$ cat src/rtl/fifo_rr_write_arbiter_if.sv
// Producer request bus plus FIFO write-side signals shared by the round-robin write arbiter.
// The arbiter drives the master modport; producers and the FIFO sit on the slave modport.
interface fifo_rr_write_arbiter_if #(
   parameter int NUM_REQ    = 4,
   parameter int FIFO_WIDTH = 16
);
   logic [NUM_REQ-1:0]            req_valid;
   logic [NUM_REQ*FIFO_WIDTH-1:0] req_data;
   logic [NUM_REQ-1:0]            req_ready;
   logic [NUM_REQ-1:0]            grant;
   logic                          wr_en;
   logic [FIFO_WIDTH-1:0]         data_in;
   logic                          full;
   logic                          wr_ack;
   logic                          overflow;

   modport master (
      input  req_valid, req_data, full, wr_ack, overflow,
      output req_ready, grant, wr_en, data_in
   );

   modport slave (
      output req_valid, req_data, full, wr_ack, overflow,
      input  req_ready, grant, wr_en, data_in
   );
endinterface

$ cat src/rtl/fifo_rr_write_arbiter.sv
// Round-robin write arbiter: one producer owns the FIFO write port for up to BURST_LEN words,
// and the FIFO's registered wr_ack/overflow responses are checked one cycle behind each write.
module fifo_rr_write_arbiter #(
   parameter int NUM_REQ    = 4,
   parameter int FIFO_WIDTH = 16,
   parameter int BURST_LEN  = 4
) (
   input  logic                   clk,
   input  logic                   rst,
   fifo_rr_write_arbiter_if.master bus,
   output logic                   ovf_err,
   output logic                   ack_err,
   output logic [15:0]            words_written
);
   localparam int IDX_W = (NUM_REQ > 1) ? $clog2(NUM_REQ) : 1;
   localparam int CNT_W = $clog2(BURST_LEN + 1);
   localparam logic [IDX_W-1:0]   LAST_RST = IDX_W'(NUM_REQ - 1);
   localparam logic [CNT_W-1:0]   CNT_LAST = CNT_W'(BURST_LEN - 1);
   localparam logic [CNT_W-1:0]   CNT_ONE  = CNT_W'(1);
   localparam logic [NUM_REQ-1:0] ONE_HOT0 = NUM_REQ'(1);

   typedef enum logic [0:0] {IDLE = 1'b0, BURST = 1'b1} state_t;

   state_t             state_r, state_n_s;
   logic [NUM_REQ-1:0] grant_r, grant_n_s;
   logic [IDX_W-1:0]   owner_r, owner_n_s;
   logic [IDX_W-1:0]   last_owner_r, last_owner_n_s;
   logic [CNT_W-1:0]   count_r, count_n_s;
   logic [IDX_W-1:0]   cand_s, pick_s;
   logic               pick_found_s;
   logic               wr_en_s;
   logic               wr_en_d_r;
   logic               ovf_err_r, ack_err_r;
   logic [15:0]        words_r;

   // Search for the first valid producer starting just after the previous owner.
   always_comb begin
      cand_s       = {IDX_W{1'b0}};
      pick_s       = {IDX_W{1'b0}};
      pick_found_s = 1'b0;
      for (int k = 1; k <= NUM_REQ; k++) begin
         cand_s       = IDX_W'((int'(last_owner_r) + k) % NUM_REQ);
         pick_s       = (!pick_found_s && bus.req_valid[cand_s]) ? cand_s : pick_s;
         pick_found_s = pick_found_s | bus.req_valid[cand_s];
      end
   end

   // Write strobe: the owner's word goes out unless the FIFO is full (stall, never preempt).
   always_comb begin
      wr_en_s = 1'b0;
      if (state_r == BURST) begin
         wr_en_s = bus.req_valid[owner_r] & ~bus.full;
      end else begin
         wr_en_s = 1'b0;
      end
   end

   assign bus.wr_en     = wr_en_s;
   assign bus.req_ready = wr_en_s ? grant_r : {NUM_REQ{1'b0}};
   assign bus.grant     = grant_r;
   assign bus.data_in   = bus.req_data[int'(owner_r) * FIFO_WIDTH +: FIFO_WIDTH];

   // Next-state logic for arbitration and burst progress.
   always_comb begin
      state_n_s      = state_r;
      grant_n_s      = grant_r;
      owner_n_s      = owner_r;
      last_owner_n_s = last_owner_r;
      count_n_s      = count_r;
      case (state_r)
         IDLE: begin
            if (pick_found_s && !bus.full) begin
               state_n_s = BURST;
               owner_n_s = pick_s;
               grant_n_s = ONE_HOT0 << pick_s;
               count_n_s = {CNT_W{1'b0}};
            end else begin
               state_n_s = IDLE;
            end
         end
         BURST: begin
            if (!bus.req_valid[owner_r] || (wr_en_s && (count_r == CNT_LAST))) begin
               state_n_s      = IDLE;
               grant_n_s      = {NUM_REQ{1'b0}};
               last_owner_n_s = owner_r;
               count_n_s      = {CNT_W{1'b0}};
            end else if (wr_en_s) begin
               count_n_s = count_r + CNT_ONE;
            end else begin
               count_n_s = count_r;
            end
         end
         default: begin
            state_n_s = IDLE;
            grant_n_s = {NUM_REQ{1'b0}};
            count_n_s = {CNT_W{1'b0}};
         end
      endcase
   end

   // Arbiter state register; reset makes producer 0 the first in line.
   always_ff @(posedge clk) begin
      if (rst) begin
         state_r      <= IDLE;
         grant_r      <= {NUM_REQ{1'b0}};
         owner_r      <= {IDX_W{1'b0}};
         last_owner_r <= LAST_RST;
         count_r      <= {CNT_W{1'b0}};
      end else begin
         state_r      <= state_n_s;
         grant_r      <= grant_n_s;
         owner_r      <= owner_n_s;
         last_owner_r <= last_owner_n_s;
         count_r      <= count_n_s;
      end
   end

   // Response tracking: every write must see exactly one of wr_ack/overflow next cycle.
   always_ff @(posedge clk) begin
      if (rst) begin
         wr_en_d_r <= 1'b0;
         words_r   <= 16'd0;
         ovf_err_r <= 1'b0;
         ack_err_r <= 1'b0;
      end else begin
         wr_en_d_r <= wr_en_s;
         words_r   <= (wr_en_d_r && bus.wr_ack) ? (words_r + 16'd1) : words_r;
         ovf_err_r <= ovf_err_r | (wr_en_d_r & bus.overflow);
         ack_err_r <= ack_err_r | (wr_en_d_r ? (~bus.wr_ack & ~bus.overflow)
                                             : (bus.wr_ack | bus.overflow));
      end
   end

   assign ovf_err       = ovf_err_r;
   assign ack_err       = ack_err_r;
   assign words_written = words_r;
endmodule

$ cat src/flat_wrapper.sv
// flat-port wrapper written by rule: the top's interface ports become plain ports
module fifo_rr_write_arbiter_flat 
#(
   parameter int NUM_REQ    = 4,
   parameter int FIFO_WIDTH = 16,
   parameter int BURST_LEN  = 4
)
  (clk, rst, ovf_err, ack_err, words_written, bus_req_valid, bus_req_data, bus_full, bus_wr_ack, bus_overflow, bus_req_ready, bus_grant, bus_wr_en, bus_data_in);
  fifo_rr_write_arbiter_if #(.NUM_REQ(NUM_REQ), .FIFO_WIDTH(FIFO_WIDTH)) bus_i ();
  input  logic clk;
  input  logic rst;
  output logic ovf_err;
  output logic ack_err;
  output logic [15:0] words_written;
  input wire logic [$bits(bus_i.req_valid)-1:0] bus_req_valid;
  input wire logic [$bits(bus_i.req_data)-1:0] bus_req_data;
  input wire logic [$bits(bus_i.full)-1:0] bus_full;
  input wire logic [$bits(bus_i.wr_ack)-1:0] bus_wr_ack;
  input wire logic [$bits(bus_i.overflow)-1:0] bus_overflow;
  output wire logic [$bits(bus_i.req_ready)-1:0] bus_req_ready;
  output wire logic [$bits(bus_i.grant)-1:0] bus_grant;
  output wire logic [$bits(bus_i.wr_en)-1:0] bus_wr_en;
  output wire logic [$bits(bus_i.data_in)-1:0] bus_data_in;
  assign bus_i.req_valid = bus_req_valid;
  assign bus_i.req_data = bus_req_data;
  assign bus_i.full = bus_full;
  assign bus_i.wr_ack = bus_wr_ack;
  assign bus_i.overflow = bus_overflow;
  assign bus_req_ready = bus_i.req_ready;
  assign bus_grant = bus_i.grant;
  assign bus_wr_en = bus_i.wr_en;
  assign bus_data_in = bus_i.data_in;
  fifo_rr_write_arbiter #(.NUM_REQ(NUM_REQ), .FIFO_WIDTH(FIFO_WIDTH), .BURST_LEN(BURST_LEN)) u_core (.clk(clk), .rst(rst), .bus(bus_i), .ovf_err(ovf_err), .ack_err(ack_err), .words_written(words_written));
endmodule
$ cat config.mk
export PLATFORM = asap7
export DESIGN_NAME = fifo_rr_write_arbiter_flat
export DESIGN_NICKNAME = d
export VERILOG_FILES = /design/src/rtl/fifo_rr_write_arbiter_if.sv /design/src/rtl/fifo_rr_write_arbiter.sv /design/src/flat_wrapper.sv
export SDC_FILE = /design/constraint.sdc
export NUM_CORES = 1
export LEC_CHECK = 0
export BUFFER_PORTS_ARGS = -buffer_cell BUFx2_ASAP7_75t_R
export CAP_MARGIN = 20
export CORE_ASPECT_RATIO = 0.9
export CORE_MARGIN = 1.2
export CORE_UTILIZATION = 53
export CORNER = TC
export CTS_CLUSTER_DIAMETER = 25
export DETAILED_ROUTE_END_ITERATION = 7
export GPL_ROUTABILITY_DRIVEN = 1
export GPL_TIMING_DRIVEN = 0
export PLACE_DENSITY = 0.87
export REMOVE_ABC_BUFFERS = 1
export SYNTH_ARGS = -nofsm -noshare
export SYNTH_HDL_FRONTEND = slang
export SYNTH_SLANG_ARGS = --single-unit
$ cat constraint.sdc
# times in ps, capacitances in fF
create_clock -name clk -period 910 [get_ports clk]
set_clock_uncertainty 15 [all_clocks]
set_input_delay 182 -clock clk [delete_from_list [all_inputs] [get_ports clk]]
set_output_delay 182 -clock clk [all_outputs]
set_load 10 [all_outputs]
## Word level (Yosys, flattened, before mapping)

Index checks and enable logic that the tools add are counted.
Widths: inputs -> output; s select.

- Word-level logic and storage cells: 82
- Flip-flop bits (word level): 31

- Reduce and logical (&&, ||, !) cells: 16
- $lt $le $gt $ge: 5
- $add $sub $neg: 6
- Equality and inequality tests: 4
- Bitwise logic cells: 13
- Mux-type cells: 27
- Shifts and indexed selects: 2

Operators with widths:

| kind | number |
|---|---|
| $shiftx 64x7->16 | 1 |
| $add 16x1->16 const B | 1 |
| $lt 2x3->1 const B | 5 |
| $mux 4 | 3 |
| $bmux 1 s2 | 5 |
| $mux 1 | 9 |
| $mux 3 | 3 |
| $mux 2 | 4 |
| $pmux 4 s2 | 1 |
| $reduce_and 2->1 | 4 |
| $logic_and 1x1->1 | 6 |
| $or 1x1->1 | 6 |
| $pmux 3 s2 | 1 |
| $logic_not 1->1 | 5 |
| $add 2x1->2 const B | 2 |
| $add 2x2->2 const B | 2 |
| $not 1->1 | 4 |
| $shl 1x2->4 const A | 1 |
| $add 3x1->3 const B | 1 |
| $and 1x1->1 | 3 |
| $eq 3x2->1 const B | 1 |
| $ne 3x3->1 const B | 1 |
| $ne 2x1->1 const B | 1 |
| $ne 2x2->1 const B | 1 |
| other kinds (2) | 2 |

## Longest topological paths before layout

Gate-level depths: netlist of the first run.

- Word-level depth: 11
- Depth in mapped cells: 6
- Gate-level depth less buffers: 6

## Worst setup path before layout of the first run

No wires, ideal clock.

- Kind: input-to-output
- Start point: in bus_req_valid[2]
- End point: out bus_req_ready[0]
- Stages: 5
- Path slack: 350.1 ps
- Data arrival time: 362.9 ps
- Required time: 713.0 ps
- Path through: NAND2x1 > OA211x2 > OR3x1 > INVx2 > AND2x2

- Longest elaborated chain between the ends: 5

Ends and longest elaborated chain:

| item | RTL line | RTL |
|---|---|---|
| start, declared | flat_wrapper.sv:15 | `input wire logic [$bits(bus_i.req_valid)-1:0] bus_req_valid;` |
| $bmux 1 s2 | fifo_rr_write_arbiter.sv:52 | `wr_en_s = bus.req_valid[owner_r] & ~bus.full;` |
| $mux 1 (implied by the code) | fifo_rr_write_arbiter.sv:52 |  |
| $and 1x1->1 | fifo_rr_write_arbiter.sv:52 |  |
| $mux 1 | fifo_rr_write_arbiter.sv:51 | `if (state_r == BURST) begin` |
| via bus_wr_en | flat_wrapper.sv:22 | `output wire logic [$bits(bus_i.wr_en)-1:0] bus_wr_en;` |
| $mux 4 | fifo_rr_write_arbiter.sv:59 | `assign bus.req_ready = wr_en_s ? grant_r : {NUM_REQ{1'b0}};` |
| end, declared | flat_wrapper.sv:20 | `output wire logic [$bits(bus_i.req_ready)-1:0] bus_req_ready;` |

The timed path passes the listed nets, and every way through them passes these cells. The select of a mux whose other input is x is not followed.

## Worst setup path after layout of the first run

- Start point: reg u_core.owner_r[0]
- End point: out bus_data_in[4]

- Longest elaborated chain between the ends: 1

Ends and longest elaborated chain:

| item | RTL line | RTL |
|---|---|---|
| start, declared | fifo_rr_write_arbiter.sv:26 | `logic [IDX_W-1:0] owner_r, owner_n_s;` |
| start signal, assigned | fifo_rr_write_arbiter.sv:106 | `owner_r <= {IDX_W{1'b0}};` |
| start signal, assigned | fifo_rr_write_arbiter.sv:112 | `owner_r <= owner_n_s;` |
| $shiftx 64x7->16 | fifo_rr_write_arbiter.sv:61 | `assign bus.data_in = bus.req_data[int'(owner_r) * FIFO_WIDTH +: FIFO_WIDTH];` |
| end, declared | flat_wrapper.sv:23 | `output wire logic [$bits(bus_i.data_in)-1:0] bus_data_in;` |

Every way passes these cells.

==> reports/metrics.yaml, run 1 <==
run:
  cap_violations: 0
die:
  die_h_um: 9.996
  core_area_um2: 61.02
  fp.dieW_um: 10.84
  initial_core_util_pct: 55.70
  die-area_um2: 108.4
  rows: 27
  ios: 116
pwr:
  powerDensity_mw_per_mm2: 2867
  swShare_pct: 37.48
  vdd_drop_max_uv: 812.8
  p_seq_share_pct: 36.1
  p_comb_share_pct: 42.2
  p_leak_nw: 40.65
  p_sw_mw: 0.04677
  clkPwrFrac_pct: 21.8
  total_power_mw: 0.1248
  internal_power_mw: 0.07799
synth:
  synth.top_cells.by_area: "DFFHQNx1 27%, AND2x2 12%, AO21x1 10%"
  synth-seq-cells: 31
  synthFlopType: "DFFHQNx1"
  yosys.cell_count.top_type: "AND2x2"
  synth_area_um2: 33.99
  synth_top_area_cell: "DFFHQNx1"
  synthTopCellsByCount: "48 x AND2x2, 39 x AO21x1, 39 x INVx1"
  async_reset_ff_share_pct: 0
  synth_sequential_area_ratio_pct: 26.60
  yosysUniqueCellTypes: 32
  syn_inst: 311
  synth_warnings: 1
  syn_area_per_cell_um2: 0.1093
  synth_top_area_share_pct: 26.60
min_path:
  worstHoldStart: "u_core.bus.grant[0]$_SDFFE_PP0P_"
  holdCritPathClass: "flop to flop"
  holdPathStages: 1
  min_to: "u_core.bus.grant[0]$_SDFFE_PP0P_"
clock_tree:
  cts_tree: "built"
  cts_root_buf: "BUFx2"
  cts-buffers-inserted: 5
  hold_buffers: 0
  insertion_delay_ps: 53
  cts_resized: 0
  clkSinkCount: 31
  cts_setup_buffers: 0
  cts.htree.levels: 2
  cts.clk_slew.worst_paths_ps: 31
  cts.path.max_buffers: 2
sta:
  finalSetupViolCount: 0
  post-route-min-period_ps: 709.3
  finalCritPeriodShare_pct: 77.95
  max_freq_mhz: 1410
  setup_tns_ps: 0
  rsz0062_at_grt: "no"
  fin_hold_ws_ps: 36.90
  slew_headroom_pct: 21.40
  max_slew.worst_pin.slew_ps: 251.5
  hold_viol: 0
  slew_viol_final: 0
critical_path:
  r2r-start: "u_core.owner_r[1]$_SDFFE_PP0P_"
  critPathRequiredTime_ps: 713
  crit_chain: "INVx1, AO21x1, OR2x2, OA21x2, BUFx2"
  regToRegEndpoint: "u_core.count_r[0]$_SDFFE_PP0P_"
  cp_slowest_cell: "DFFHQNx1"
  r2r_cells: 6
  path_buf_inv: 2
  critPathTopFamily: "buffers and inverters"
  critPathKind: "flop to primary output"
  startpoint: "u_core.owner_r[0]$_SDFFE_PP0P_"
  crit_fanout: 41
  critical_path.max_stage_delay_ps: 162
  reg2reg_setup_slack_ps: 467
  end_kind: "primary output"
  worst_ep_arrival_time_ps: 512
  cp-start-kind: "flop"
place:
  dpl.cell_count: 465
  gp_congestion: 0.5367
  hpwl_um: 646.5
  port_buffers: 115
global_route:
  grt-ovfl-total: 0
  grt_pass1_vias: 2974
  grt_first_pass_wirelength_um: 1296
  grt_usage_pct: 9.031
  grt_max_degree: 42
layout:
  areaGrowthSynthToFinish_pct: 28.10
  final_cells: 473
  nets: 491
  drive_gt1_share_pct: 56.32
  antenna_cells: 0
route:
  drtPass1Iterations: 4
  wl_per_cell_um: 1.717
  final_antenna_net_count: 0
  drt_iter0_drc: 92
  viasPerCell: 6.412
  drc_errors: 0
  totalWireLength_um: 812
  dr_total_vias: 3033
run_status:
  status: "completed"
==> worst max-delay path by stage <==
stage | endpoint | cells past startpoint
after detailed placement | bus_data_in[4] | 5
after global routing | bus_data_in[13] | 5
final | bus_data_in[4] | 5
after global placement | bus_data_in[7] | 5
after floorplan | bus_req_ready[0] | 5
after CTS | bus_data_in[4] | 5
==> registers in the layout, summed over array words and instances (netlist names), 2 cells and up <==
name,count
u_core.last_owner_r,2
u_core.bus.grant,4
u_core.count_r,3
u_core.owner_r,2
u_core.words_written,16
==> area by class of cell <==
type                       instances  area (µm²)
timing repair buffer             115       8.384
clock buffer                       7      0.6853
fill                             355       17.48
sequential                        31       9.040
tap                               54       1.575
clock inverter                     1     0.07290
inverter                          40       1.764
multi-input combinational        225       22.02
==> layout by cell type (no fill, tap or decap), types with 2 or more instances in the layout <==
master,netlist,final
AND3x1,15,15
INVx1,39,39
OAI21x1,7,7
NAND2x1,14,14
OR3x1,12,12
OR4x2,2,2
OR2x2,23,23
BUFx2,14,120
OA211x2,6,6
OR4x1,4,4
AO21x1,39,39
XNOR2x2,6,6
OA21x2,22,22
OAI22x1,4,4
DFFHQNx1,31,31
OR2x4,2,2
AND2x2,48,48
NOR2x1,5,5
AND4x1,5,5
==> power by group through the flow <==
stage / clock network [mW] / registers [mW] / logic (mW)
finish: 0.0272 / 0.0450 / 0.0526
global route: 0.0283 / 0.0453 / 0.0546
CTS: 0.0272 / 0.0451 / 0.0528
detailed placement: 0 / 0.0469 / 0.0526
global placement: 0 / 0.0469 / 0.0521
floorplan: 0 / 0.0463 / 0.0402
==> routing by layer <==
metal	wire length [µm]	part of all wire [%]	vias up	global-route usage, %
M7	0	0	-	0
M3	386	48	199	17.98
M6	0	0	0	0
M2	268	33	1485	17.09
M1	-	-	1249	-
M5	94	12	0	6.354
M4	63	7.8	100	2.828
==> per-stage QoR <==
stage	instance area, µm²	setup WS [ps]	utilization (%)
global placement	42.78	265.7	70.11
global route	43.54	167.4	71.35
finish	43.54	200.7	71.35
detailed placement	42.78	264.2	70.11
CTS	43.54	200.8	71.35
floorplan	32.82	339.5	-
==> kinds of logic after synthesis <==
logic type | after synthesis | share of synthesized area (%)
simple gates | 132 | 34.83
flops | 31 | 26.60
buf+inv | 55 | 8.623
compound gates | 86 | 26.60
xor+xnor | 7 | 3.346
(Power assumes the default switching activity.)
==> run 2: changes to the inputs <==
--- a/config.mk
+++ b/config.mk
@@ -9,13 +9,13 @@
 export CAP_MARGIN = 20
 export CORE_ASPECT_RATIO = 0.9
 export CORE_MARGIN = 1.2
-export CORE_UTILIZATION = 53
+export CORE_UTILIZATION = 50
 export CORNER = TC
 export CTS_CLUSTER_DIAMETER = 25
 export DETAILED_ROUTE_END_ITERATION = 7
 export GPL_ROUTABILITY_DRIVEN = 1
 export GPL_TIMING_DRIVEN = 0
-export PLACE_DENSITY = 0.87
+export PLACE_DENSITY = 0.83
 export REMOVE_ABC_BUFFERS = 1
 export SYNTH_ARGS = -nofsm -noshare
 export SYNTH_HDL_FRONTEND = slang
==> constraint.sdc (replaced) <==
# times in ps, capacitances in fF
create_clock -name clk -period 708 [get_ports clk]
set_clock_uncertainty 15 [all_clocks]
set_input_delay 141.6 -clock clk [delete_from_list [all_inputs] [get_ports clk]]
set_output_delay 141.6 -clock clk [all_outputs]
set_load 10 [all_outputs]
==> run 2 against run 1 <==
  * Non-clock buffer count is the same
  * Combinational power grew 28%
  * Clock-buffer cell count grew 1
  * Total power grew 27%
  * Clock power grew 22%
  * Sequential share of layout area is essentially flat
  * Routed wire length shrank 3.1%
  * Cell area is essentially flat
  * Utilization shrank 4.7 points
  * Critical path type unchanged
  * Largest cell class unchanged
  * Highest routed layer unchanged
==> reports/metrics.yaml, run 2 (synthesized netlist as in run 1, its figures left out) <==
clock_tree:
  cts.htree.levels: 2  # unchanged
  cts_tree: "built"
  cts_setup_buffers: 0  # unchanged
  cts.clk_slew.worst_paths_ps: 28  # -3 ps
  insertion_delay_ps: 52  # about the same
  cts.path.max_buffers: 2  # unchanged
  cts_root_buf: "BUFx2"
  clkSinkCount: 31  # unchanged
  cts-buffers-inserted: 5  # unchanged
  hold_buffers: 0  # unchanged
  cts_resized: 0  # unchanged
layout:
  mostFrequentLayoutCells: "122 x BUFx2, 48 x AND2x2, 39 x INVx1, 39 x AO21x1, 31 x DFFHQNx1"
  final_common_cell: "BUFx2"
  nets: 491  # unchanged
  areaGrowthSynthToFinish_pct: 28.14  # about the same
  largest_reg_flops: 16  # unchanged
  final_cells: 475  # +0.42%
  antenna_cells: 0  # unchanged
  drive_gt1_share_pct: 56.32  # unchanged
sta:
  max_freq_mhz: 1512
  slew_headroom_pct: 20.62  # -0.79 points
  worst_slack_ps: 46.83  # -153.8 ps
  finalCritPeriodShare_pct: 93.39
  setup_tns_ps: 0  # unchanged
  hold_viol: 0  # unchanged
  max_slew.worst_pin.slew_ps: 254.0  # +2.513 ps
  finalSetupViolCount: 0  # unchanged
  rsz0062_at_grt: "no"
  slew_viol_final: 0  # unchanged
  post-route-min-period_ps: 661.2
critical_path:
  cp-start-kind: "flop"
  crit_fanout: 41  # unchanged
  critPathTopFamily: "buffers and inverters"
  crit_chain: "INVx1, AO21x1, OR2x2, OA21x2, BUFx2"
  critPathRequiredTime_ps: 551  # -162 ps
  critPathKind: "flop to primary output"
  r2r-start: "u_core.owner_r[1]$_SDFFE_PP0P_"
  path_buf_inv: 2  # unchanged
  end_kind: "primary output"
  r2r_cells: 6  # unchanged
  reg2reg_setup_slack_ps: 260  # -207 ps
  worst_ep_arrival_time_ps: 505  # -8 ps
  critical_path.max_stage_delay_ps: 158  # -3 ps
  cp_slowest_cell: "DFFHQNx1"
  regToRegEndpoint: "u_core.count_r[0]$_SDFFE_PP0P_"
route:
  viasPerCell: 6.293  # -1.9%
  drc_errors: 0  # unchanged
  dr_total_vias: 2989  # -1.5%
  wl_per_cell_um: 1.657  # -3.5%
  totalWireLength_um: 787  # -3.1%
  final_antenna_net_count: 0  # unchanged
  drtPass1Iterations: 3  # -1
  drt_iter0_drc: 69  # -25%
place:
  place_ws_ps: 101.0  # -163.2 ps
  gp_congestion: 0.5382  # +0.28%
  hpwl_um: 626  # -3.2%
  dpl.cell_count: 467  # +0.43%
  port_buffers: 115  # unchanged
min_path:
  min_to: "u_core.bus.grant[0]$_SDFFE_PP0P_"
  worstHoldStart: "u_core.bus.grant[0]$_SDFFE_PP0P_"
  holdPathStages: 1  # unchanged
  holdCritPathClass: "flop to flop"
die:
  fp.dieW_um: 11.09  # +2.3%
  initial_core_util_pct: 52.03  # -3.7 points
  ios: 116  # unchanged
  rows: 28  # +3.7%
  die-area_um2: 113.4  # +4.6%
  core_area_um2: 65.32  # +7.0%
  die_h_um: 10.22  # +2.3%
global_route:
  grt-ovfl-total: 0  # unchanged
  grt_pass1_vias: 3017  # +1.4%
  grt_usage_pct: 8.548  # -0.48 points
  grt_first_pass_wirelength_um: 1264  # -2.5%
  grt_max_degree: 42  # unchanged
pwr:
  total_power_mw: 0.1584  # +27%
  p_leak_nw: 40.58  # -0.19%
  powerDensity_mw_per_mm2: 3638  # +27%
  vdd_drop_max_uv: 1362  # +68%
run:
  cap_violations: 0  # unchanged
run_status:
  status: "completed"
-- run 2: cell types whose count changed in the layout (fill, tap and decap cells not counted), sizes merged --
cell,delta
INV,-1
BUF,+1
-- run 2: worst max path at each step --
stage | from | cells after the start | end
2_1_floorplan | u_core.owner_r[1]$_SDFFE_PP0P_ | 5 | bus_req_ready[0]
3_3_place_gp | u_core.owner_r[0]$_SDFFE_PP0P_ | 5 | bus_data_in[1]
3_5_place_dp | u_core.owner_r[0]$_SDFFE_PP0P_ | 5 | bus_data_in[1]
4_1_cts | u_core.owner_r[0]$_SDFFE_PP0P_ | 5 | bus_data_in[1]
5_1_grt | u_core.owner_r[0]$_SDFFE_PP0P_ | 5 | bus_data_in[1]
6_report | u_core.owner_r[0]$_SDFFE_PP0P_ | 5 | bus_data_in[1]
-- run 2: area by class of cell --
type / instances / area (µm²)
multi-input cells: 225 / 22.02
fillers: 386 / 21.77
flip-flops and latches: 31 / 9.040
repair buffers: 115 / 8.384
inverters: 40 / 1.764
well taps: 56 / 1.633
clock buffers: 8 / 0.7144
-- run 2: worst register-to-register path, stage delays in order (launching register included) --
cell	delay, ps
DFFHQNx1	123
INVx1	101
OA211x2	78
OR3x1	46
INVx2	28
AND2x2	26
OA21x2	20
-- run 2: routing by layer --
layer / GRT usage (%) / wire length, µm
M2: 16.50 / 271
M3: 16.46 / 356
M4: 3.004 / 65
M5: 6.093 / 94
M6: 0 / 0
M7: 0 / 0
-- run 2: power breakdown --
group | leakage [nW] | switching (mW) | internal [mW] | total (mW)
Clock | 0.784 | 0.0173 | 0.0158 | 0.0331
Sequential | 6.82 | 0.00414 | 0.0538 | 0.0579
Combinational | 33.0 | 0.0371 | 0.0303 | 0.0674
Total | 40.6 | 0.0585 | 0.0999 | 0.158
-- run 2: metrics by stage --
step / utilization (%) / hold WS [ps] / cell area [µm²]
CTS: 66.67 / 36.74 / 43.55
floorplan: - / 35.72 / 32.82
detailed placement: 65.58 / 37.23 / 42.84
global placement: 65.58 / 37.59 / 42.84
finish: 66.67 / 36.79 / 43.55
global route: 66.67 / 37.68 / 43.55
==> run 3: changes to the inputs <==
--- a/config.mk
+++ b/config.mk
@@ -15,7 +15,8 @@
 export DETAILED_ROUTE_END_ITERATION = 7
 export GPL_ROUTABILITY_DRIVEN = 1
 export GPL_TIMING_DRIVEN = 0
-export PLACE_DENSITY = 0.83
+export MAX_ROUTING_LAYER = M5
+export PLACE_DENSITY_LB_ADDON = 0.05
 export REMOVE_ABC_BUFFERS = 1
 export SYNTH_ARGS = -nofsm -noshare
 export SYNTH_HDL_FRONTEND = slang
==> run 3 against run 2 <==
  * Sequential share of layout area about the same
  * Largest cell class unchanged
  * Routed wire length decreased by 3.8%
  * Largest power group unchanged
  * Cell count stayed put
  * Setup slack got worse by 4.0 ps
==> reports/metrics.yaml, run 3 (synthesized netlist as in run 1, its figures left out) <==
run_status:
  status: "completed"
global_route:
  grt-ovfl-total: 0  # unchanged
  grt_usage_pct: 10.73  # +2.2 points
  grt_max_degree: 42  # unchanged
  grt_pass1_vias: 2911  # -3.5%
  grt_first_pass_wirelength_um: 1225  # -3.1%
die:
  rows: 28  # unchanged
  die-area_um2: 113.4  # unchanged
  initial_core_util_pct: 52.03  # unchanged
  die_h_um: 10.22  # unchanged
  fp.dieW_um: 11.09  # unchanged
  core_area_um2: 65.32  # unchanged
  ios: 116  # unchanged
clock_tree:
  cts.clk_slew.worst_paths_ps: 32  # +4 ps
  cts_root_buf: "BUFx2"
  cts_setup_buffers: 0  # unchanged
  cts-buffers-inserted: 5  # unchanged
  cts.htree.levels: 2  # unchanged
  cts_resized: 0  # unchanged
  clkSinkCount: 31  # unchanged
  insertion_delay_ps: 52  # about the same
  cts_tree: "built"
  cts.path.max_buffers: 2  # unchanged
  hold_buffers: 0  # unchanged
layout:
  nets: 491  # unchanged
  final_common_cell: "BUFx2"
  ff_latch_area_um2: 9.040  # unchanged
  mostFrequentLayoutCells: "120 x BUFx2, 48 x AND2x2, 39 x INVx1, 39 x AO21x1, 31 x DFFHQNx1"
  fillCellCount: 424  # +9.8%
  fin_util_pct: 66.74  # +0.067 points
  multiInputGateArea_um2: 22.02  # unchanged
  antenna_cells: 0  # unchanged
  largest_reg_flops: 16  # unchanged
  areaGrowthSynthToFinish_pct: 28.27
  drive_gt1_share_pct: 56.32  # unchanged
  final_cells: 475  # unchanged
critical_path:
  end_kind: "primary output"
  worst_ep_arrival_time_ps: 509  # +4 ps
  critPathRequiredTime_ps: 551  # about the same
  crit_chain: "INVx1, AO21x1, OR2x2, OA21x2, BUFx2"
  critPathKind: "flop to primary output"
  critical_path.max_stage_delay_ps: 162  # +3 ps
  cp_slowest_cell: "DFFHQNx1"
  crit_fanout: 41  # unchanged
  cp-start-kind: "flop"
sta:
  rsz0062_at_grt: "no"
  post-route-min-period_ps: 665.2  # +3.985 ps
  finalCritPeriodShare_pct: 93.95  # +0.56 points
  max_slew.worst_pin.slew_ps: 260.2  # +6.152 ps
  hold_viol: 0  # unchanged
  setup_tns_ps: 0  # unchanged
  slew_headroom_pct: 18.70  # -1.9 points
  max_freq_mhz: 1503  # -0.60%
  fin_hold_ws_ps: 37.20  # +0.4040 ps
  slew_viol_final: 0  # unchanged
  finalSetupViolCount: 0  # unchanged
route:
  wl_per_cell_um: 1.594  # -3.8%
  final_antenna_net_count: 0  # unchanged
  totalWireLength_um: 757  # -3.8%
  viasPerCell: 6.238  # -0.87%
  dr_total_vias: 2963  # -0.87%
  drtPass1Iterations: 3  # unchanged
  drc_errors: 0  # unchanged
  drt_iter0_drc: 52  # -25%
place:
  hpwl_um: 612.5  # -2.2%
  dpl.cell_count: 467  # unchanged
  gp_congestion: 0.5775  # +7.3%
  port_buffers: 115  # unchanged
pwr:
  powerDensity_mw_per_mm2: 3670  # +0.90%
  p_leak_nw: 40.65  # +0.19%
  vdd_drop_max_uv: 945.1  # -31%
run:
  cap_violations: 0  # unchanged
min_path:
  holdCritPathClass: "flop to flop"
-- run 3: cell types whose count changed in the layout (fill, tap and decap cells not counted) --
cell | before | now
BUFx4f | 0 | 1
INVx3 | 0 | 1
BUFx2 | 122 | 120
-- run 3: final cells by class --
cell class | count | area share, %
clock buffers | 7 | 1.572
inverters | 40 | 4.047
repair buffers | 115 | 19.23
multi-input cells | 225 | 50.50
flip-flops and latches | 31 | 20.74
well taps | 56 | 3.746
clock inverters | 1 | 0.1672
-- run 3: final timing paths --
path	start	to	slack [ps]	cells past startpoint
min	u_core.bus.grant[1]$_SDFFE_PP0P_	u_core.bus.grant[1]$_SDFFE_PP0P_	37	1
max reg2reg	u_core.owner_r[1]$_SDFFE_PP0P_	u_core.count_r[0]$_SDFFE_PP0P_	269	6
min reg2reg	u_core.bus.grant[1]$_SDFFE_PP0P_	u_core.bus.grant[1]$_SDFFE_PP0P_	37	1
max	u_core.owner_r[0]$_SDFFE_PP0P_	bus_data_in[6]	43	5
-- run 3: per-stage QoR --
step / cell area [µm²] / setup WS [ps] / total power [mW]
2_1_floorplan: 32.82 / 177.9 / 0.1111
3_3_place_gp: 42.84 / 104.6 / 0.1272
3_5_place_dp: 42.84 / 103.7 / 0.1276
4_1_cts: 43.59 / 41.92 / 0.1605
5_1_grt: 43.59 / 9.647 / 0.1649
6_report: 43.59 / 42.84 / 0.1600
-- run 3: per-layer routing --
layer / global-route usage, % / wire [µm]
M6: - / 0
M7: - / 0
M2: 16.95 / 281
M3: 14.74 / 318
M5: 5.788 / 87
M4: 3.357 / 70
-- run 3: critical path: cells and delay by family (launching register included) --
| kind | cells | cell delay [ps] |
|---|---|---|
| AOI/OAI and AO/OA | 2 | 71 |
| buffers and inverters | 2 | 192 |
| DFF | 1 | 162 |
| and+or+nand+nor | 1 | 23 |
-- run 3: power by group --
| part | internal [mW] | switching [mW] |
|---|---|---|
| clock | 0.0162 | 0.0189 |
| combinational | 0.0303 | 0.0367 |
| sequential | 0.0538 | 0.00416 |
| total | 0.100 | 0.0597 |
